`src/rtl/letc_core_muldiv_if.sv`:
```
// letc_core_muldiv_if: request/response handshake bundle for the iterative multiply/divide unit
interface letc_core_muldiv_if #(parameter int WIDTH = 32);
    logic                   flush;
    logic                   req_valid;
    logic                   req_ready;
    logic [2:0]             op;
    logic [1:0][WIDTH-1:0]  operands;
    logic                   rsp_valid;
    logic                   rsp_ready;
    logic [WIDTH-1:0]       result;
    modport master (output flush, req_valid, op, operands, rsp_ready, input req_ready, rsp_valid, result);
    modport slave (input flush, req_valid, op, operands, rsp_ready, output req_ready, rsp_valid, result);
endinterface

```
`src/rtl/letc_core_muldiv.sv`:
```
// letc_core_muldiv: iterative 1-bit-per-cycle shift-add multiply / restoring divide unit
module letc_core_muldiv #(
    parameter int WIDTH = 32
) (
    input  logic              i_clk,
    input  logic              i_rst,
    letc_core_muldiv_if.slave bus
);
    localparam logic [1:0] IDLE = 2'd0, CALC = 2'd1, DONE = 2'd2;
    localparam int CW = $clog2(WIDTH);
    logic [1:0]         state;
    logic [CW-1:0]      cnt;
    logic [2:0]         op_q;
    logic               neg_q;
    logic [WIDTH-1:0]   opb, result, rs1, rs2, mag1, mag2, addend, quo_s, rem_s, fin, spec_res;
    logic [2*WIDTH-1:0] acc, acc_nx, prod_s;
    logic [WIDTH:0]     add_s, trial, diff;
    logic               is_div, is_rem, sign1, sign2, div0, ovf, bypass, accept, last;
    assign rs1      = bus.operands[0];
    assign rs2      = bus.operands[1];
    assign is_div   = bus.op[2];
    assign is_rem   = bus.op[1];
    assign sign1    = rs1[WIDTH-1] && (is_div ? !bus.op[0] : (bus.op == 3'd1 || bus.op == 3'd2));
    assign sign2    = rs2[WIDTH-1] && (is_div ? !bus.op[0] : bus.op == 3'd1);
    assign mag1     = sign1 ? -rs1 : rs1;
    assign mag2     = sign2 ? -rs2 : rs2;
    assign div0     = is_div && rs2 == '0;
    assign ovf      = is_div && !bus.op[0] && rs1 == {1'b1, {(WIDTH-1){1'b0}}} && &rs2;
    assign bypass   = div0 || ovf;
    assign spec_res = div0 ? (is_rem ? rs1 : '1) : (is_rem ? '0 : rs1);
    assign accept   = bus.req_valid && state == IDLE && !bus.flush;
    assign last     = cnt == CW'(WIDTH - 1);
    // acc holds {hi, lo}: multiply shifts right accumulating into hi; divide shifts left with hi as remainder
    assign addend   = acc[0] ? opb : '0;
    assign add_s    = {1'b0, acc[2*WIDTH-1:WIDTH]} + {1'b0, addend};
    assign trial    = {acc[2*WIDTH-1:WIDTH], acc[WIDTH-1]};
    assign diff     = trial - {1'b0, opb};
    assign acc_nx   = !op_q[2] ? {add_s, acc[WIDTH-1:1]} :
                      diff[WIDTH] ? {trial[WIDTH-1:0], acc[WIDTH-2:0], 1'b0} :
                      {diff[WIDTH-1:0], acc[WIDTH-2:0], 1'b1};
    assign prod_s   = neg_q ? -acc_nx : acc_nx;
    assign quo_s    = acc_nx[WIDTH-1:0];
    assign rem_s    = acc_nx[2*WIDTH-1:WIDTH];
    assign fin      = !op_q[2] ? (op_q[1:0] == 2'd0 ? prod_s[WIDTH-1:0] : prod_s[2*WIDTH-1:WIDTH]) :
                      op_q[1] ? (neg_q ? -rem_s : rem_s) : (neg_q ? -quo_s : quo_s);
    always_ff @(posedge i_clk) begin
        if (i_rst) begin
            state  <= IDLE;
            cnt    <= '0;
            op_q   <= '0;
            neg_q  <= 1'b0;
            opb    <= '0;
            acc    <= '0;
            result <= '0;
        end else if (bus.flush) begin
            state <= IDLE;
            cnt   <= '0;
        end else if (accept) begin
            op_q  <= bus.op;
            neg_q <= (is_div && is_rem) ? sign1 : sign1 ^ sign2;
            opb   <= is_div ? mag2 : mag1;
            acc   <= {{WIDTH{1'b0}}, is_div ? mag1 : mag2};
            state <= bypass ? DONE : CALC;
            if (bypass)
                result <= spec_res;
        end else if (state == CALC) begin
            acc <= acc_nx;
            cnt <= last ? '0 : cnt + 1'b1;
            if (last) begin
                state  <= DONE;
                result <= fin;
            end
        end else if (state == DONE && bus.rsp_ready) begin
            state <= IDLE;
        end
    end
    assign bus.req_ready = state == IDLE;
    assign bus.rsp_valid = state == DONE;
    assign bus.result    = result;
endmodule
```
`src/flat_wrapper.sv`:
```
// flat-port wrapper written by rule: the top's interface ports become plain ports
module letc_core_muldiv_flat 
#(
    parameter int WIDTH = 32
)
  (i_clk, i_rst, bus_flush, bus_req_valid, bus_op, bus_operands, bus_rsp_ready, bus_req_ready, bus_rsp_valid, bus_result);
  letc_core_muldiv_if #(.WIDTH(WIDTH)) bus_i ();
  input  logic i_clk;
  input  logic i_rst;
  input wire logic [$bits(bus_i.flush)-1:0] bus_flush;
  input wire logic [$bits(bus_i.req_valid)-1:0] bus_req_valid;
  input wire logic [$bits(bus_i.op)-1:0] bus_op;
  input wire logic [$bits(bus_i.operands)-1:0] bus_operands;
  input wire logic [$bits(bus_i.rsp_ready)-1:0] bus_rsp_ready;
  output wire logic [$bits(bus_i.req_ready)-1:0] bus_req_ready;
  output wire logic [$bits(bus_i.rsp_valid)-1:0] bus_rsp_valid;
  output wire logic [$bits(bus_i.result)-1:0] bus_result;
  assign bus_i.flush = bus_flush;
  assign bus_i.req_valid = bus_req_valid;
  assign bus_i.op = bus_op;
  assign bus_i.operands = bus_operands;
  assign bus_i.rsp_ready = bus_rsp_ready;
  assign bus_req_ready = bus_i.req_ready;
  assign bus_rsp_valid = bus_i.rsp_valid;
  assign bus_result = bus_i.result;
  letc_core_muldiv #(.WIDTH(WIDTH)) u_core (.i_clk(i_clk), .i_rst(i_rst), .bus(bus_i));
endmodule
```
`config.mk`:
```
export PLATFORM = ihp-sg13g2
export DESIGN_NAME = letc_core_muldiv_flat
export DESIGN_NICKNAME = d
export VERILOG_FILES = /design/src/rtl/letc_core_muldiv_if.sv /design/src/rtl/letc_core_muldiv.sv /design/src/flat_wrapper.sv
export SDC_FILE = /design/constraint.sdc
export NUM_CORES = 1
export LEC_CHECK = 0
export ABC_AREA = 1
export BUFFER_PORTS_ARGS = -buffer_cell sg13g2_buf_2
export CAP_MARGIN = 15
export CORE_UTILIZATION = 55
export CTS_CLUSTER_DIAMETER = 80
export DETAILED_ROUTE_END_ITERATION = 7
export PLACE_DENSITY = 0.73
export SYNTH_ARGS = -nofsm -noshare
export SYNTH_HDL_FRONTEND = slang
export SYNTH_SLANG_ARGS = --single-unit
```
`constraint.sdc`:
```
create_clock -name i_clk -period 4.8 [get_ports i_clk]
set_input_delay 0.24 -clock i_clk [delete_from_list [all_inputs] [get_ports i_clk]]
set_output_delay 0.24 -clock i_clk [all_outputs]
set_load 0.005 [all_outputs]
```
==> flow_summary_export.csv <==
group,metric,value,unit
floorplanning,die_x,269,µm
route,drt_pass1_iterations,5,
floorplanning,core_area,53800,µm²
floorplanning,start_util,56.0,%
outcome,status,"finished, violations left",
logic_synthesis,synthCells,2673,
route,routed_wl,82200,µm
global_routing,grtUsageTotal,14.6,%
worst_setup_path,critPathArrivalTime,4.58,ns
logic_synthesis,ys_ff_latch,139,
floorplanning,tapCellCount,0,
clocking,cts_htree_levels,5,
worst_setup_path,max_stage_delay,0.30,ns
global_routing,grtUsagemetal3,22.9,%
floorplanning,rows,61,
worst_setup_path,reg2reg_to,"u_core.bus.result[17]$_SDFFE_PP0P_",
final_layout,drive_above_1_share,11.5,%
global_routing,busiest_layer,"Metal2",
worst_setup_path,crit_start,"u_core.opb[0]$_SDFFE_PP0P_",
place,port_buffers,105,
worst_setup_path,cp-end-kind,"flip-flop",
global_routing,grt_start_max_net_pins,17,
final_layout,syn2layout_area_growth,6.65,%
clocking,clock_latency,0.37,ns
route,viasPerCell,6.50,
floorplanning,dieArea,72300,µm²
logic_synthesis,synthTopCellsByCount,"nand2_1, a21oi_1, nor2_1",
logic_synthesis,synth.distinct_cells,40,
clocking,cts.sinks,139,
sta,tightest_slew,0.658,ns
sta,setup_viol,0,
power_and_ir_drop,leakage,1480,nW
worst_setup_path,path_class,"flip-flop to flip-flop",
logic_synthesis,synth_ff_type,"dfrbpq_1",
worst_setup_path,worstSetupEndpoint,"u_core.bus.result[17]$_SDFFE_PP0P_",
route,wl_per_cell,27.8,µm
place,placed_area,30500,µm²
global_routing,globalRouteOverflowTotal,0,
power_and_ir_drop,peakVddDrop,4790,µV
clocking,cts_tree,"built",
global_routing,grt_pass1_wl,124000,µm
logic_synthesis,yosys.area.top_type,"dfrbpq_1",
final_layout,antennaDiodeCount,0,
floorplanning,die_y,269,µm
worst_setup_path,r2r_slack,0.48,ns
sta,fin_setup_tns,0,ns
global_routing,antenna_found_initial,0,
place,dp_hpwl,68700,µm
power_and_ir_drop,p_per_area,127,nW/µm²
logic_synthesis,yosysSeqAreaShare,22.6,%
final_layout,fin_nets,3018,
worst_setup_path,ff2ff_path_depth,43,
sta,drv_fanout,1,
place,place_congestion,0.569,
clocking,path_clk_slew,0.03,ns
logic_synthesis,yosys.area.top_type_share,22.6,%
logic_synthesis,synth_area_leaders,"dfrbpq_1, nand2_1, a21oi_1, nor2_1, o21ai_1",
route,vias,19200,
power_and_ir_drop,power,4.08,mW
worst_setup_path,cp.required,5.05,ns
worst_setup_path,cp_max_fo,7,
logic_synthesis,yosysMostFrequentCell,"nand2_1",
global_routing,grt_use_metal4,1.02,%
clocking,clockRootBuffer,"buf_8",
sta,slew_headroom,73.8,%
logic_synthesis,synth.cell_area,30100,µm²
sta,hold_viol,0,
clocking,holdBufCountCts,0,
sta,fmax,0.231,GHz
sta,rsz0062_at_grt,"no",
worst_setup_path,cp-start-kind,"flip-flop",
sta,period_minus_slack,4.32,ns
sta,slew_violations,0,
sta,clock_skew,0.00648,ns
outcome,violations,"max-fanout violations",
clocking,numCtsBuffers,49,
place,place_inst,2895,
route,ant_nets,0,
floorplanning,io_pins,106,
worst_setup_path,slowest_stage,"nor2b_1",
worst_hold_path,hp-start,"i_rst",
worst_setup_path,crit_top_cell,"nand2_2",
final_layout,fin_area,32100,µm²
global_routing,grt_pass1_vias,18000,
sta,finalCritPeriodShare,90.0,%
route,route.detailed.drc,0,
worst_setup_path,r2r_start,"u_core.opb[0]$_SDFFE_PP0P_",
clocking,clk_path_buf_depth,3,
route,dr.first_iter.drc_count,1844,
global_routing,metal2_usage,36.0,%
worst_hold_path,hp-class,"input port to flip-flop",
logic_synthesis,avgSynthCellArea,11.3,µm²
final_layout,final_cells,2955,
logic_synthesis,synth_warnings,1,
run,drv_cap,0,
-- timing repair --
action	CTS	global route
resized for setup	0	1
setup buffers	0	0
endpoints found under the setup margin	0	2
-- cells by family after synthesis --
group / after synthesis / synth area share, %
and+or+nand+nor: 1235 / 34.5
AOI/OAI and AO/OA: 655 / 21.1
buffers and inverters: 515 / 15.6
DFF: 139 / 22.6
xor gates and xnor gates: 127 / 6.12
muxes: 1 / 0.0603
other: 1 / 0.0241
-- final cells by class --
| class | instances | area (µm²) |
|---|---|---|
| Fill cell | 3169 | 21700 |
| Multi-Input combinational cell | 2018 | 18600 |
| Sequential cell | 139 | 6810 |
| Timing Repair Buffer | 283 | 2250 |
| Inverter | 316 | 1880 |
| Clock buffer | 49 | 1500 |
| Tie cell | 139 | 1010 |
| Clock inverter | 11 | 59.9 |
-- metal layers --
layer   routed length, µm  share of wire, %
Metal5                355              0.43
Metal4               7840               9.5
Metal3              35800                44
Metal2              38200                46
-- worst min path at each step --
| stage | to | slack (ns) | cells past startpoint |
|---|---|---|---|
| after floorplan | u_core.acc[41]$_SDFFE_PP0P_ | 0.28 | 2 |
| after global placement | u_core.acc[46]$_SDFFE_PP0P_ | 0.30 | 2 |
| after detailed placement | u_core.cnt[2]$_SDFFE_PP0P_ | 0.30 | 2 |
| after CTS | u_core.opb[22]$_SDFFE_PP0P_ | 0.05 | 2 |
| after global routing | u_core.opb[20]$_SDFFE_PP0P_ | 0.04 | 2 |
| final | u_core.acc[2]$_SDFFE_PP0P_ | 0.07 | 2 |
-- critical path: cells and delay by family (launching register included) --
family / cells / cell delay, ns
and+or+nand+nor: 36 / 3.09
AOI/OAI and AO/OA: 3 / 0.35
buffers and inverters: 3 / 0.34
DFF: 1 / 0.26
xor gates and xnor gates: 1 / 0.16
-- registers in the layout, indices dropped and copies added, names as in the netlist --
| register | count |
|---|---|
| u_core.cnt | 5 |
| u_core.acc | 64 |
| u_core.bus.result | 32 |
| u_core.state | 2 |
| u_core.opb | 32 |
| u_core.op_q | 3 |
| u_core.neg_q | 1 |
-- per-stage QoR --
| stage | hold WS [ns] | utilization, % | worst slack (ns) |
|---|---|---|---|
| 6_report | 0.0711 | 59.7 | 0.478 |
| 5_1_grt | 0.0362 | 59.7 | 0.0455 |
| 4_1_cts | 0.0499 | 59.7 | 0.519 |
| 3_5_place_dp | 0.304 | 56.8 | 0.344 |
| 3_3_place_gp | 0.296 | 56.8 | 0.505 |
| 2_1_floorplan | 0.283 | - | 1.20 |
-- cells in the final DEF, fill, tap and decap left out, types with 34 or more instances in the layout --
master,synthesis,routed
a22oi_1,54,54
xnor2_1,104,104
nand2_2,61,61
nand2_1,437,437
nand3_1,154,154
inv_1,282,293
dfrbpq_1,139,139
nor2_1,286,286
o21ai_1,210,210
nor2b_1,61,60
nand2b_1,61,61
a21oi_1,326,326
tiehi,1,139
buf_1,108,175
nor3_1,47,47
buf_2,12,108
nor2_2,34,34
-- power breakdown --
group,total [mW],internal (mW),switching [mW]
clock network,1.46,0.995,0.460
logic,0.962,0.309,0.653
registers,1.67,1.63,0.0363
Power figures use the tool's default switching activity.
